Note: the PDK is modified. The flow below ran on IHP SG13G2 with a modified .lib file, in which the cells' delays, pin capacitances and power were randomly rescaled. The results are therefore not those of the original IHP SG13G2. The other PDK files (.lef, .gds, wire RC) are unchanged.

<file path="config.mk">
export PLATFORM = ihp-sg13g2
export DESIGN_NAME = vec_acc_adapter
export DESIGN_NICKNAME = d
export VERILOG_FILES = /design/src/rtl/vec_acc_adapter.sv
export SDC_FILE = /design/constraint.sdc
export NUM_CORES = 1
export LEC_CHECK = 0
export BUFFER_PORTS_ARGS = -buffer_cell sg13g2_buf_4
export CORE_MARGIN = 24
export CORE_UTILIZATION = 40
export CTS_BUF_LIST = sg13g2_buf_8 sg13g2_buf_16
export DETAILED_ROUTE_END_ITERATION = 10
export LIB_FILES = /design/modified/sg13g2_stdcell_typ_1p20V_25C.lib
export PLACE_DENSITY = 0.71
export SLEW_MARGIN = 25
export SYNTH_ARGS = -nofsm -noshare
export SYNTH_HDL_FRONTEND = slang
export SYNTH_SLANG_ARGS = --single-unit
</file>
<file path="constraint.sdc">
create_clock -name clk_i -period 13.8 [get_ports clk_i]
set_input_delay 2.76 -clock clk_i [delete_from_list [all_inputs] [get_ports clk_i]]
set_output_delay 2.76 -clock clk_i [all_outputs]
set_load 0.03 [all_outputs]
</file>
<file path="src/rtl/vec_acc_adapter.sv">
// Scalar-to-vector accelerator adapter: request FIFO, credit-limited issue and a registered response stage.
// Optional macro VEC_ACC_ILLEGAL_CHK_EN enables local rejection of heads with unsupported opcodes.
module vec_acc_adapter #(
    parameter int XLEN          = 32,
    parameter int TRANS_ID_BITS = 4,
    parameter int REQ_DEPTH     = 4,
    parameter int MAX_OUT       = 8
) (
    input  logic                                  clk_i,
    input  logic                                  rst_i,
    input  logic                                  req_valid_i,
    output logic                                  req_ready_o,
    input  logic [32+2*XLEN+TRANS_ID_BITS-1:0]    req_data_i,
    output logic                                  vu_valid_o,
    input  logic                                  vu_ready_i,
    output logic [32+2*XLEN+TRANS_ID_BITS-1:0]    vu_data_o,
    input  logic                                  vu_resp_valid_i,
    output logic                                  vu_resp_ready_o,
    input  logic [1+XLEN+TRANS_ID_BITS-1:0]       vu_resp_data_i,
    output logic                                  resp_valid_o,
    input  logic                                  resp_ready_i,
    output logic [1+XLEN+TRANS_ID_BITS-1:0]       resp_data_o,
    output logic [$clog2(MAX_OUT+1)-1:0]          outstanding_o,
    output logic [$clog2(REQ_DEPTH+1)-1:0]        fifo_count_o
);

    localparam int RW = 32 + 2*XLEN + TRANS_ID_BITS;
    localparam int SW = 1 + XLEN + TRANS_ID_BITS;
    localparam int CW = $clog2(REQ_DEPTH+1);
    localparam int OW = $clog2(MAX_OUT+1);
    localparam int PW = $clog2(REQ_DEPTH);
    localparam logic [CW-1:0] DEPTH_C = CW'(REQ_DEPTH);
    localparam logic [OW-1:0] MAXO_C  = OW'(MAX_OUT);

    logic [RW-1:0] r_mem [REQ_DEPTH];
    logic [PW-1:0] r_wptr;
    logic [PW-1:0] r_rptr;
    logic [CW-1:0] r_count;
    logic [OW-1:0] r_out;
    logic          r_resp_valid;
    logic [SW-1:0] r_resp_data;

    logic [RW-1:0] w_head;
    logic          w_empty;
    logic          w_legal;
    logic          w_push;
    logic          w_issue;
    logic          w_vu_resp;
    logic          w_ill;
    logic          w_pop;
    logic          w_dec;

    assign w_head  = r_mem[r_rptr];
    assign w_empty = (r_count == '0);

`ifdef VEC_ACC_ILLEGAL_CHK_EN
    logic [6:0] w_opcode;
    assign w_opcode = w_head[RW-32 +: 7];
    assign w_legal  = (w_opcode == 7'h57) || (w_opcode == 7'h07) || (w_opcode == 7'h27);
    // A vector-unit response wins the response register; the illegal head waits a cycle.
    assign w_ill    = !w_empty && !w_legal && vu_resp_ready_o && !vu_resp_valid_i;
`else
    assign w_legal  = 1'b1;
    assign w_ill    = 1'b0;
`endif

    assign req_ready_o     = (r_count < DEPTH_C);
    assign vu_valid_o      = !w_empty && w_legal && (r_out < MAXO_C);
    assign vu_data_o       = w_head;
    assign vu_resp_ready_o = !r_resp_valid || resp_ready_i;
    assign resp_valid_o    = r_resp_valid;
    assign resp_data_o     = r_resp_data;
    assign outstanding_o   = r_out;
    assign fifo_count_o    = r_count;

    assign w_push    = req_valid_i && req_ready_o;
    assign w_issue   = vu_valid_o && vu_ready_i;
    assign w_vu_resp = vu_resp_valid_i && vu_resp_ready_o;
    assign w_pop     = w_issue || w_ill;
    // A stray response with nothing outstanding must not underflow the credit counter.
    assign w_dec     = w_vu_resp && (r_out != '0);

    always_ff @(posedge clk_i or posedge rst_i) begin
        if (rst_i) begin
            for (int unsigned i = 0; i < REQ_DEPTH; i++) begin
                r_mem[i] <= '0;
            end
            r_wptr       <= '0;
            r_rptr       <= '0;
            r_count      <= '0;
            r_out        <= '0;
            r_resp_valid <= 1'b0;
            r_resp_data  <= '0;
        end else begin
            if (w_push) begin
                r_mem[r_wptr] <= req_data_i;
                r_wptr        <= r_wptr + PW'(1);
            end
            if (w_pop) begin
                r_rptr <= r_rptr + PW'(1);
            end
            case ({w_push, w_pop})
                2'b10:   r_count <= r_count + CW'(1);
                2'b01:   r_count <= r_count - CW'(1);
                default: ;
            endcase
            case ({w_issue, w_dec})
                2'b10:   r_out <= r_out + OW'(1);
                2'b01:   r_out <= r_out - OW'(1);
                default: ;
            endcase
            if (w_vu_resp) begin
                r_resp_valid <= 1'b1;
                r_resp_data  <= vu_resp_data_i;
            end else if (w_ill) begin
                r_resp_valid <= 1'b1;
                r_resp_data  <= {1'b1, {XLEN{1'b0}}, w_head[TRANS_ID_BITS-1:0]};
            end else if (resp_ready_i) begin
                r_resp_valid <= 1'b0;
            end
        end
    end

endmodule

</file>
<file path="ihp-sg13g2_excerpts/config.mk">
# Excerpt of ihp-sg13g2/config.mk
# A value set with ?= is a default, which the design's own settings replace.
export DONT_USE_CELLS += \
sg13g2_lgcp_1 \
sg13g2_sighold \
sg13g2_slgcp_1 \
sg13g2_dfrbp_2
export MIN_ROUTING_LAYER    ?= Metal2
export MAX_ROUTING_LAYER    ?= Metal5
</file>
<file path="ihp-sg13g2_excerpts/tech.lef">
# Excerpt of ihp-sg13g2/lef/sg13g2_tech.lef
LAYER Metal2
  TYPE ROUTING ;
  DIRECTION VERTICAL ;
  PITCH 0.48 ;
  WIDTH 0.20 ;
END Metal2
LAYER Metal3
  TYPE ROUTING ;
  DIRECTION HORIZONTAL ;
  PITCH 0.42 ;
  WIDTH 0.20 ;
END Metal3
LAYER Metal4
  TYPE ROUTING ;
  DIRECTION VERTICAL ;
  PITCH 0.48 ;
  WIDTH 0.20 ;
END Metal4
LAYER Metal5
  TYPE ROUTING ;
  DIRECTION HORIZONTAL ;
  PITCH 0.42 ;
  WIDTH 0.20 ;
END Metal5
# Excerpt of ihp-sg13g2/lef/sg13g2_stdcell.lef
SITE CoreSite
  CLASS CORE ;
  SIZE 0.48 BY 3.78 ;
END CoreSite
</file>
<file path="ihp-sg13g2_excerpts/setRC.tcl">
# Excerpt of ihp-sg13g2/setRC.tcl
# Resistance in kohm and capacitance in pF, per um of wire. Final timing uses extracted values instead.
set_layer_rc -layer Metal2 -resistance 2.53519E-03 -capacitance 1.69121E-04
set_layer_rc -layer Metal3 -resistance 1.54329E-03 -capacitance 1.82832E-04
set_layer_rc -layer Metal4 -resistance 6.31424E-04 -capacitance 1.66454E-04
set_layer_rc -layer Metal5 -resistance 6.84051E-04 -capacitance 8.57431E-05
set_wire_rc -signal -resistance 2.07259E-03 -capacitance 1.73072E-04
set_wire_rc -clock -resistance 2.48603E-03 -capacitance 1.44812E-04
</file>
<file path="ihp-sg13g2_excerpts/modified/cells.lib">
/* Modified .lib (not the original IHP SG13G2 values) */
/* An excerpt, not the whole library; the values are the modified ones that the flow read. Cells:
   for some kinds of gate, the type with the most instances after synthesis. Some cells of the worst
   setup path after layout are included. Delay tables are given for some arcs of that path, cut to
   the rows and columns near its slews and loads. Further tables are examples, with their first few
   index points only. Other cells, attributes and tables are omitted. */
/* /design/modified/sg13g2_stdcell_typ_1p20V_25C.lib (modified) */
library (sg13g2_stdcell_typ_1p20V_25C) {
  delay_model : table_lookup;
  capacitive_load_unit (1,pf);
  leakage_power_unit : "1pW";
  time_unit : "1ns";
  voltage_unit : "1V";
  nom_voltage : 1.2;
  power_lut_template (POWER_7x7ds1) {
    variable_1 : input_transition_time;
    variable_2 : total_output_net_capacitance;
  }
  lu_table_template (TIMING_DELAY_7x7ds1) {
    variable_1 : input_net_transition;
    variable_2 : total_output_net_capacitance;
  }
  power_lut_template (passive_POWER_7x1ds1) {
    variable_1 : input_transition_time;
  }
  cell (sg13g2_a21oi_1) {
    area : 9.072;
    cell_leakage_power : 92.7264;
    pin (Y) {
      direction : "output";
      function : "!((A1*A2)+B1)";
      timing () {
        related_pin : "A1";
        timing_sense : negative_unate;
        timing_type : combinational;
        cell_rise (TIMING_DELAY_7x7ds1) {
          index_1 ("0.0186, 0.0966");
          index_2 ("0.001, 0.0234");
          values ( \
            "0.0375282, 0.142962", \
            "0.0581182, 0.16893" \
          );
        }
      }
    }
    pin (A1) {
      direction : "input";
      capacitance : 0.00409893;
      rise_capacitance : 0.00406085;
      fall_capacitance : 0.00413701;
    }
    pin (A2) {
      direction : "input";
      capacitance : 0.00414731;
      rise_capacitance : 0.00421032;
      fall_capacitance : 0.0040843;
    }
    pin (B1) {
      direction : "input";
      capacitance : 0.00391447;
      rise_capacitance : 0.00401037;
      fall_capacitance : 0.00381859;
    }
  }
  cell (sg13g2_and3_1) {
    area : 12.7008;
    cell_leakage_power : 77.7309;
    pin (X) {
      direction : "output";
      function : "(A*B*C)";
      timing () {
        related_pin : "A";
        timing_sense : positive_unate;
        timing_type : combinational;
        cell_rise (TIMING_DELAY_7x7ds1) {
          index_1 ("0.0186, 0.0966, 0.174");
          index_2 ("0.001, 0.0234");
          values ( \
            "0.102486, 0.188679", \
            "0.138738, 0.225513", \
            "0.165128, 0.253652" \
          );
        }
      }
    }
    pin (A) {
      direction : "input";
      capacitance : 0.00367679;
      rise_capacitance : 0.00366647;
      fall_capacitance : 0.0036871;
    }
    pin (B) {
      direction : "input";
      capacitance : 0.00364589;
      rise_capacitance : 0.00370697;
      fall_capacitance : 0.00358482;
    }
    pin (C) {
      direction : "input";
      capacitance : 0.0036576;
      rise_capacitance : 0.00373608;
      fall_capacitance : 0.00357911;
    }
  }
  cell (sg13g2_buf_16) {
    area : 45.36;
    cell_leakage_power : 803.526;
    pin (X) {
      direction : "output";
      function : "A";
      internal_power () {
        related_pin : "A";
        rise_power (POWER_7x7ds1) {
          index_1 ("0.0186, 0.0966");
          index_2 ("0.001, 0.3744");
          values ( \
            "0.0593305, 0.066025", \
            "0.0583975, 0.0630441" \
          );
        }
      }
    }
    pin (A) {
      direction : "input";
      capacitance : 0.0226764;
      rise_capacitance : 0.0230566;
      fall_capacitance : 0.0222961;
    }
  }
  cell (sg13g2_buf_4) {
    area : 14.5152;
    pin (X) {
      direction : "output";
      function : "A";
      timing () {
        related_pin : "A";
        timing_sense : positive_unate;
        timing_type : combinational;
        cell_fall (TIMING_DELAY_7x7ds1) {
          index_1 ("0.0186, 0.0966");
          index_2 ("0.001, 0.0936");
          values ( \
            "0.0562001, 0.113981", \
            "0.0898606, 0.14855" \
          );
        }
      }
    }
    pin (A) {
      direction : "input";
      capacitance : 0.00492386;
      rise_capacitance : 0.00513274;
      fall_capacitance : 0.004715;
    }
  }
  cell (sg13g2_dfrbpq_1) {
    area : 48.9888;
    cell_leakage_power : 260.363;
    pin (Q) {
      direction : "output";
      function : "IQ";
      timing () {
        related_pin : "CLK";
        timing_sense : non_unate;
        timing_type : rising_edge;
        cell_rise (TIMING_DELAY_7x7ds1) {
          index_1 ("0.0186, 0.0966");
          index_2 ("0.001, 0.0234");
          values ( \
            "0.181322, 0.257005", \
            "0.224904, 0.301254" \
          );
        }
      }
    }
    pin (CLK) {
      direction : "input";
      capacitance : 0.00290816;
      rise_capacitance : 0.00311782;
      fall_capacitance : 0.00266357;
      internal_power () {
        rise_power (passive_POWER_7x1ds1) {
          index_1 ("0.0186, 0.0966");
          values ( \
            "0.00839557, 0.00810198" \
          );
        }
      }
    }
    pin (D) {
      direction : "input";
      capacitance : 0.0014906;
      rise_capacitance : 0.00148001;
      fall_capacitance : 0.00150121;
    }
    pin (RESET_B) {
      direction : "input";
      capacitance : 0.00534099;
      rise_capacitance : 0.00535142;
      fall_capacitance : 0.0053323;
    }
    ff (IQ,IQN) {
      clear : "RESET_B'";
      clocked_on : "CLK";
      next_state : "D";
    }
  }
  cell (sg13g2_inv_1) {
    area : 5.4432;
    cell_leakage_power : 55.4428;
    pin (Y) {
      direction : "output";
      function : "!(A)";
    }
    pin (A) {
      direction : "input";
      capacitance : 0.00318287;
      rise_capacitance : 0.00324031;
      fall_capacitance : 0.00312544;
    }
  }
  cell (sg13g2_inv_4) {
    area : 10.8864;
    pin (Y) {
      direction : "output";
      function : "!(A)";
      timing () {
        related_pin : "A";
        timing_sense : negative_unate;
        timing_type : combinational;
        cell_fall (TIMING_DELAY_7x7ds1) {
          index_1 ("0.0966, 0.174");
          index_2 ("0.001, 0.0936");
          values ( \
            "0.0307011, 0.11297", \
            "0.0383365, 0.145562" \
          );
        }
      }
    }
    pin (A) {
      direction : "input";
      capacitance : 0.0124554;
      rise_capacitance : 0.0126788;
      fall_capacitance : 0.012232;
    }
  }
  cell (sg13g2_mux2_1) {
    area : 18.144;
    cell_leakage_power : 238.949;
    pin (X) {
      direction : "output";
      function : "(!S*A0)+(S*A1)";
      timing () {
        related_pin : "A0";
        timing_sense : positive_unate;
        timing_type : combinational;
        cell_rise (TIMING_DELAY_7x7ds1) {
          index_1 ("0.0186, 0.0966");
          index_2 ("0.001, 0.0234, 0.039");
          values ( \
            "0.0699862, 0.132546, 0.171869", \
            "0.101446, 0.1643, 0.203709" \
          );
        }
      }
      internal_power () {
        related_pin : "S";
        rise_power (POWER_7x7ds1) {
          index_1 ("0.0186, 0.0966");
          index_2 ("0.001, 0.0234, 0.039");
          values ( \
            "0.0103475, 0.0107814, 0.0108128", \
            "0.0102434, 0.0106553, 0.0107218" \
          );
        }
      }
    }
    pin (A0) {
      direction : "input";
      capacitance : 0.00350349;
      rise_capacitance : 0.00355699;
      fall_capacitance : 0.00344998;
    }
    pin (A1) {
      direction : "input";
      capacitance : 0.00363461;
      rise_capacitance : 0.00368789;
      fall_capacitance : 0.00358132;
    }
    pin (S) {
      direction : "input";
      capacitance : 0.00636339;
      rise_capacitance : 0.0064217;
      fall_capacitance : 0.00630508;
    }
  }
  cell (sg13g2_nand2_1) {
    area : 7.2576;
    cell_leakage_power : 64.184;
    pin (Y) {
      direction : "output";
      function : "!(A*B)";
      timing () {
        related_pin : "A";
        timing_sense : negative_unate;
        timing_type : combinational;
        cell_rise (TIMING_DELAY_7x7ds1) {
          index_1 ("0.0186, 0.0966");
          index_2 ("0.001, 0.0234");
          values ( \
            "0.016357, 0.0625394", \
            "0.031468, 0.0932494" \
          );
        }
      }
    }
    pin (A) {
      direction : "input";
      capacitance : 0.0040403;
      rise_capacitance : 0.0040987;
      fall_capacitance : 0.00398191;
    }
    pin (B) {
      direction : "input";
      capacitance : 0.00416937;
      rise_capacitance : 0.00433444;
      fall_capacitance : 0.00400428;
    }
  }
  cell (sg13g2_nor2b_2) {
    area : 12.7008;
    pin (Y) {
      direction : "output";
      function : "!(A+!B_N)";
      timing () {
        related_pin : "A";
        timing_sense : negative_unate;
        timing_type : combinational;
        cell_rise (TIMING_DELAY_7x7ds1) {
          index_1 ("0.0186, 0.0966");
          index_2 ("0.001, 0.0468");
          values ( \
            "0.0279569, 0.151895", \
            "0.0466878, 0.184041" \
          );
        }
      }
    }
    pin (A) {
      direction : "input";
      capacitance : 0.00601195;
      rise_capacitance : 0.00617766;
      fall_capacitance : 0.00584625;
    }
    pin (B_N) {
      direction : "input";
      capacitance : 0.0028413;
      rise_capacitance : 0.00288852;
      fall_capacitance : 0.00279408;
    }
  }
  cell (sg13g2_nor3_1) {
    area : 9.072;
    cell_leakage_power : 84.6248;
    pin (Y) {
      direction : "output";
      function : "!(A+B+C)";
    }
    pin (A) {
      direction : "input";
      capacitance : 0.00319164;
      rise_capacitance : 0.00314834;
      fall_capacitance : 0.00323493;
    }
    pin (B) {
      direction : "input";
      capacitance : 0.0032036;
      rise_capacitance : 0.00319341;
      fall_capacitance : 0.00321379;
    }
    pin (C) {
      direction : "input";
      capacitance : 0.00307269;
      rise_capacitance : 0.00315475;
      fall_capacitance : 0.00299062;
    }
  }
  cell (sg13g2_o21ai_1) {
    area : 9.072;
    cell_leakage_power : 103.845;
    pin (Y) {
      direction : "output";
      function : "!((A1+A2)*B1)";
      timing () {
        related_pin : "A1";
        timing_sense : negative_unate;
        timing_type : combinational;
        cell_rise (TIMING_DELAY_7x7ds1) {
          index_1 ("0.0186, 0.0966, 0.174");
          index_2 ("0.001, 0.0234, 0.039");
          values ( \
            "0.043447, 0.145358, 0.21514", \
            "0.0619764, 0.166421, 0.236387", \
            "0.0740246, 0.184447, 0.254669" \
          );
        }
      }
    }
    pin (A1) {
      direction : "input";
      capacitance : 0.00512476;
      rise_capacitance : 0.00526555;
      fall_capacitance : 0.00498396;
    }
    pin (A2) {
      direction : "input";
      capacitance : 0.00507771;
      rise_capacitance : 0.00536186;
      fall_capacitance : 0.00479356;
    }
    pin (B1) {
      direction : "input";
      capacitance : 0.00487864;
      rise_capacitance : 0.00501542;
      fall_capacitance : 0.00474185;
    }
  }
  cell (sg13g2_or2_1) {
    area : 9.072;
    cell_leakage_power : 76.9797;
    pin (X) {
      direction : "output";
      function : "(A+B)";
      timing () {
        related_pin : "A";
        timing_sense : positive_unate;
        timing_type : combinational;
        cell_rise (TIMING_DELAY_7x7ds1) {
          index_1 ("0.0186, 0.0966");
          index_2 ("0.001, 0.0234, 0.039");
          values ( \
            "0.0484754, 0.105213, 0.142566", \
            "0.0804361, 0.137624, 0.175022" \
          );
        }
      }
    }
    pin (A) {
      direction : "input";
      capacitance : 0.00281437;
      rise_capacitance : 0.0028036;
      fall_capacitance : 0.00282514;
    }
    pin (B) {
      direction : "input";
      capacitance : 0.00261872;
      rise_capacitance : 0.00267781;
      fall_capacitance : 0.00255961;
    }
  }
  cell (sg13g2_xnor2_1) {
    area : 14.5152;
    cell_leakage_power : 165.552;
    pin (Y) {
      direction : "output";
      function : "!(A^B)";
      timing () {
        related_pin : "A";
        timing_sense : non_unate;
        timing_type : combinational;
        cell_rise (TIMING_DELAY_7x7ds1) {
          index_1 ("0.0186, 0.0966, 0.174");
          index_2 ("0.001, 0.0234, 0.039");
          values ( \
            "0.041341, 0.141675, 0.210024", \
            "0.0622727, 0.166123, 0.234748", \
            "0.0752759, 0.187239, 0.256457" \
          );
        }
      }
    }
    pin (A) {
      direction : "input";
      capacitance : 0.00612775;
      rise_capacitance : 0.00616393;
      fall_capacitance : 0.00609157;
    }
    pin (B) {
      direction : "input";
      capacitance : 0.00554626;
      rise_capacitance : 0.00556947;
      fall_capacitance : 0.00552304;
    }
  }
}
</file>
# results with the modified .lib
; Word level (Yosys, flattened, before mapping)
; Index checks and enable logic that the tools add are counted.
[classes]
add_sub_neg = 6
n_lt_le_gt_ge = 5
eq_ne = 4
muxes = 11
bitwise_logic = 2
n_reduce_logical = 14
[ops]
columns = cell, n
row1 = 400-bit bitwise mux, 1
row2 = 100-bit 2-to-1 mux, 3
row3 = 100-bit binary-select mux with 2-bit select, 1
row4 = 100-bit demux with 2-bit select, 1
row5 = 37-bit 2-to-1 mux, 1
row6 = 4-bit one-hot mux with 2 select lines, 1
row7 = "3-bit greater-or-equal comparator, second input constant", 2
row8 = 1-bit logical AND, 6
row9 = 2-bit inverter with 3-bit output, 2
row10 = 3-bit one-hot mux with 2 select lines, 1
row11 = 2-bit nonzero test, 3
row12 = "2-bit by 1-bit adder with 2-bit output, second input constant", 2
row13 = "4-bit by 1-bit adder with 4-bit output, second input constant", 1
row14 = "2-bit by 1-bit equality test with 1-bit output, second input constant", 2
row15 = "2-bit equality test, second input constant", 2
row16 = "4-bit < comparator, second input constant", 1
row17 = 4-bit nonzero test, 1
row18 = "4-bit by 1-bit subtractor with 4-bit output, second input constant", 1
row19 = "3-bit by 1-bit adder with 3-bit output, second input constant", 1
row20 = 3-bit logical NOT, 1
row21 = "3-bit by 1-bit < comparator with 1-bit output, second input constant", 1
row22 = "3-bit < comparator, second input constant", 1
row23 = "3-bit by 1-bit subtractor with 3-bit output, second input constant", 1
row24 = 1-bit logical NOT, 2
row25 = 2 further kinds, 3
[word_totals]
regBits = 449
inputBits = 143
out_inout_bits = 148
elab_cells = 52

; Logic depth before layout (Yosys ltp)
[logic_depth]
ltp_word = 6
depth_mapped = 7
ltp_nobuf = 5

; Least setup slack after synthesis
; Ideal clock, no wire load.
[synth_path]
path_type = input -> output
from = input resp_ready_i
to = output vu_resp_ready_o
arrival_time_ns = 2.926
required_time_ns = 11.040
setup_slack_ns = 8.114
cell_stages = 2
n_path_buf = 0
path_cell_list = nor2b_2 > inv_4
[synth_via]
elab_chain_len = 1
[synth_lines]
columns = element, line_no
row1 = "start, declared", 21  ; input logic resp_ready_i,
row2 = 1-bit logical OR, 70  ; assign vu_resp_ready_o = !r_resp_valid || resp_ready_i;
row3 = "end, declared", 18  ; output logic vu_resp_ready_o,
; No other way between the ends.

; Worst setup path in the final report
; Same ends and word-level chain as after synthesis.

; The excerpt's cells in the synthesized netlist
[synth_cells_by_type]
columns = cell, n, area_um2
row1 = dfrbpq_1, 449, 21996.0
row2 = mux2_1, 438, 7947.1
row3 = buf_16, 21, 952.6
row4 = buf_4, 20, 290.3
row5 = xnor2_1, 7, 101.6
row6 = nor3_1, 6, 54.4
row7 = inv_1, 6, 32.7
row8 = a21oi_1, 5, 45.4
row9 = nand2_1, 5, 36.3
row10 = o21ai_1, 3, 27.2
row11 = nor2b_2, 2, 25.4
row12 = or2_1, 2, 18.1
row13 = and3_1, 1, 12.7
row14 = inv_4, 1, 10.9
row15 = types not in the excerpt (17), 158, 4570.4
row16 = total, 1124, 36121.0

; Worst setup path after layout, arc by arc
; Loads are pin plus wire capacitance. Wire resistance can move a delay away from a plain table lookup.
[layout_launch]
path_type = input -> output
port_arrival_ns = 2.7600
[layout_arcs]
columns = cell, pins, edges, wire_delay_in_ns, in_slew_ns, fanout, load_pF, arc_delay_ns, t_out_ns
row1 = buf_4, A -> X, fall -> fall, 0.0002, 0.0003, 1, 0.0074, 0.0522, 2.8124
row2 = nor2b_2, A -> Y, fall -> rise, 0.0000, 0.0182, 5, 0.0312, 0.1093, 2.9218
row3 = inv_4, A -> Y, rise -> fall, 0.0004, 0.1292, 6, 0.0314, 0.0642, 2.9864
row4 = buf_4, A -> X, fall -> fall, 0.0001, 0.0460, 1, 0.0378, 0.0907, 3.0772
[layout_capture]
arrival_time_ns = 3.0780
required_time_ns = 11.0400
setup_slack_ns = 7.9620

# results with the modified .lib
==> results.toml <==
[drt]
drt_wl_total_mm = 67.8
vias_per_cell = 6.96
dr.pass1.iters = 4
ant_nets = 0
drc = 0
vias = 11100
drtIter0Drc = 376
wl_per_cell_um = 42.6

[sta]
tightest_slew_ns = 0.629
layout_min_cycle_time_ns = 5.84
rsz0062_at_grt = "no"
max_freq_mhz = 171
setup_viol = 0
finalSetupTns_ns = 0
period_share_pct = 42.3
final-hold-violation-count = 0
slew_viol_final = 0
postLayoutSetupSlackWorst_ns = 7.96
fin_skew_ns = 0.0463
fanout_violations = 1
slew_headroom_pct = 74.9
hold-worst-slack_ns = 0.343

[synth]
synth_comb_area_leader = "multiplexers"
synthesis.nets = 1267
postSynthAreaPerCell_um2 = 32.1
yosysTopAreaCellShare_pct = 60.9
synth_compound_area_share_pct = 0.352
synth_xor_area_share_pct = 0.321
synth_common_cells = "449 x dfrbpq_1, 438 x mux2_1, 100 x mux4_1, 21 x buf_16, 20 x buf_4"
netlist_area_mm2 = 0.0361
muxShareOfSynthArea_pct = 32.5
ys_top_cells_by_area = "dfrbpq_1 61%, mux2_1 22%, mux4_1 11%"
synth_cell_types = 31
yosysWarnings = 1
synth-simple-area-share_pct = 0.929
synthFlopType = "dfrbpq_1"
synth.most_common_cell = "dfrbpq_1"
yosys.area.top_type = "dfrbpq_1"
syn_inst = 1124
ys_seq_elements = 449
ys_seq_area_share_pct = 60.9

[worst_setup_path]
worst_r2r_path_depth = 6
worst-setup-path-type = "primary input to output port"
cp-start-kind = "primary input"
worstPathArrival_ns = 3.08
r2r_start = "fifo_count_o[2]"
reg2reg_to = "r_mem[361]"
ff2ff_setup_slack_ns = 11.53
crit_required_ns = 11.04
cp-end-kind = "output port"
cp_max_fo = 6

[placed_design]
gp_congestion = 0.552
place_inst = 1508
place_area_mm2 = 0.0398
dp_hpwl_mm = 51.6
dpl_worst_slack_ns = 7.96
numPortBuffers = 290

[die]
core_area_mm2 = 0.0886
nWellTaps = 0
initial_utilization_pct = 40.8
die_h_um = 349
die_w_um = 349
pin_count = 291
dieArea_mm2 = 0.121
rows = 78

[run_status]
status = "finished with violations"
violations = "max-fanout violations"

[global_route]
antenna_found_initial = 0
grt_pass1_vias = 12900
grt_pass1_wl_mm = 102
grt-ovfl-total = 0
grtUsageTotal_pct = 7.30
grt_max_degree = 17

[final_layout]
fin_util_pct = 49.1
drive_above_1_share_pct = 23.8
diodes = 0
instances_no_fill = 1591
nets = 1727
fill_cells = 4481
syn2layout_area_growth_pct = 20.5
final_area_mm2 = 0.0435

[clock_network]
cts_buffers = 74
path_clk_slew_ns = 0.02
ctsHoldBuffers = 0
cts-root-buf = "buf_16"
cts.sinks = 449
cts_tree = "done"
clk_latency_ns = 0.35
cts.path.max_buffers = 3
htree_levels = 4
cts_resized = 0
cts_setup_buffers = 0

[worst_hold_path]
hold_depth = 1
hold_class = "flip-flop to flip-flop"
hold_end = "r_mem[123]"
hp-start = "r_mem[123]"

[pwr]
p_comb_share_pct = 30.2
power.leakage_nw = 2490
powerDensity_mw_per_mm2 = 104
power.share.clock_pct = 25.7
p_seq_share_pct = 44.1
power.total_mw = 4.53
p_switching_mw = 1.22
vdd_ir_drop_max_mv = 1.05
p_int_mw = 3.31
swShare_pct = 26.9

[flow_run]
drv_cap = 0
## worst max-delay path by stage
stage | start | end | slack (ns) | cells past startpoint
global route | resp_ready_i | vu_resp_ready_o | 7.94 | 4
detailed placement | resp_ready_i | vu_resp_ready_o | 7.96 | 4
floorplan | rst_i | fifo_count_o[0] | 3.00 | 1
CTS | resp_ready_i | vu_resp_ready_o | 7.96 | 4
finish | resp_ready_i | vu_resp_ready_o | 7.96 | 4
global placement | resp_ready_i | vu_resp_ready_o | 7.97 | 4
## power by group through the flow
stage               Combinational [mW]  Clock, mW  Sequential (mW)
floorplan                        0.979          0             2.00
global placement                  1.37          0             2.00
detailed placement                1.38          0             2.01
CTS                               1.39       1.18             2.00
global route                      1.45       1.23             2.03
finish                            1.37       1.16             2.00
## state kept, by name, indices dropped and copies added (netlist names)
name           count
resp_valid_o       1
r_rptr             2
outstanding_o      4
r_mem            400
resp_data_o       37
fifo_count_o       3
r_wptr             2
## cell usage in the layout, fill, tap and decap left out
master,synthesis,routed
and2_1,1,1
buf_16,21,82
nand2_2,1,1
dfrbpq_1,449,449
inv_4,1,1
mux4_1,100,100
xnor2_1,7,7
and3_2,1,1
nor2b_2,2,2
nor3_1,6,6
nand3b_1,2,2
nand2_1,5,5
mux2_1,438,438
buf_4,20,290
nand4_1,1,1
o21ai_1,3,3
a221oi_1,3,3
and3_1,1,1
buf_1,13,169
nand3_1,2,2
xor2_1,1,1
a22oi_1,1,1
nor4_1,3,3
nor2_2,2,2
or2_1,2,2
a21oi_1,5,5
nand2b_1,2,2
inv_1,6,7
nor2_1,4,4
## cell families after synthesis
family          after synthesis
compound gates               12
xor+xnor                      8
buf+inv                      82
flops                       449
mux                         538
simple gates                 35
## per-layer routing
layer | track usage (%) | up-vias | wire, µm
Metal1 | - | 5617 | -
Metal2 | 17.1 | 5393 | 35300
Metal3 | 12.5 | 65 | 32200
Metal4 | 0 | 2 | 369
Metal5 | 0 | - | 2
## critical path, cell delays in order
cell and delay [ns]:
buf_4 0.05, nor2b_2 0.11, inv_4 0.06, buf_4 0.09
## layout make-up
cell class                      count  area (µm²)  share of cell area, %
Sequential cell                   449       22000                   50.5
Multi-Input combinational cell    593       12300                   28.3
Timing Repair Buffer              459        5440                   12.5
Clock buffer                       82        3720                   8.54
Inverter                            7        43.5                  0.100
Clock inverter                      1        5.44                 0.0125
No activity file was read; power rests on OpenSTA's default activity.
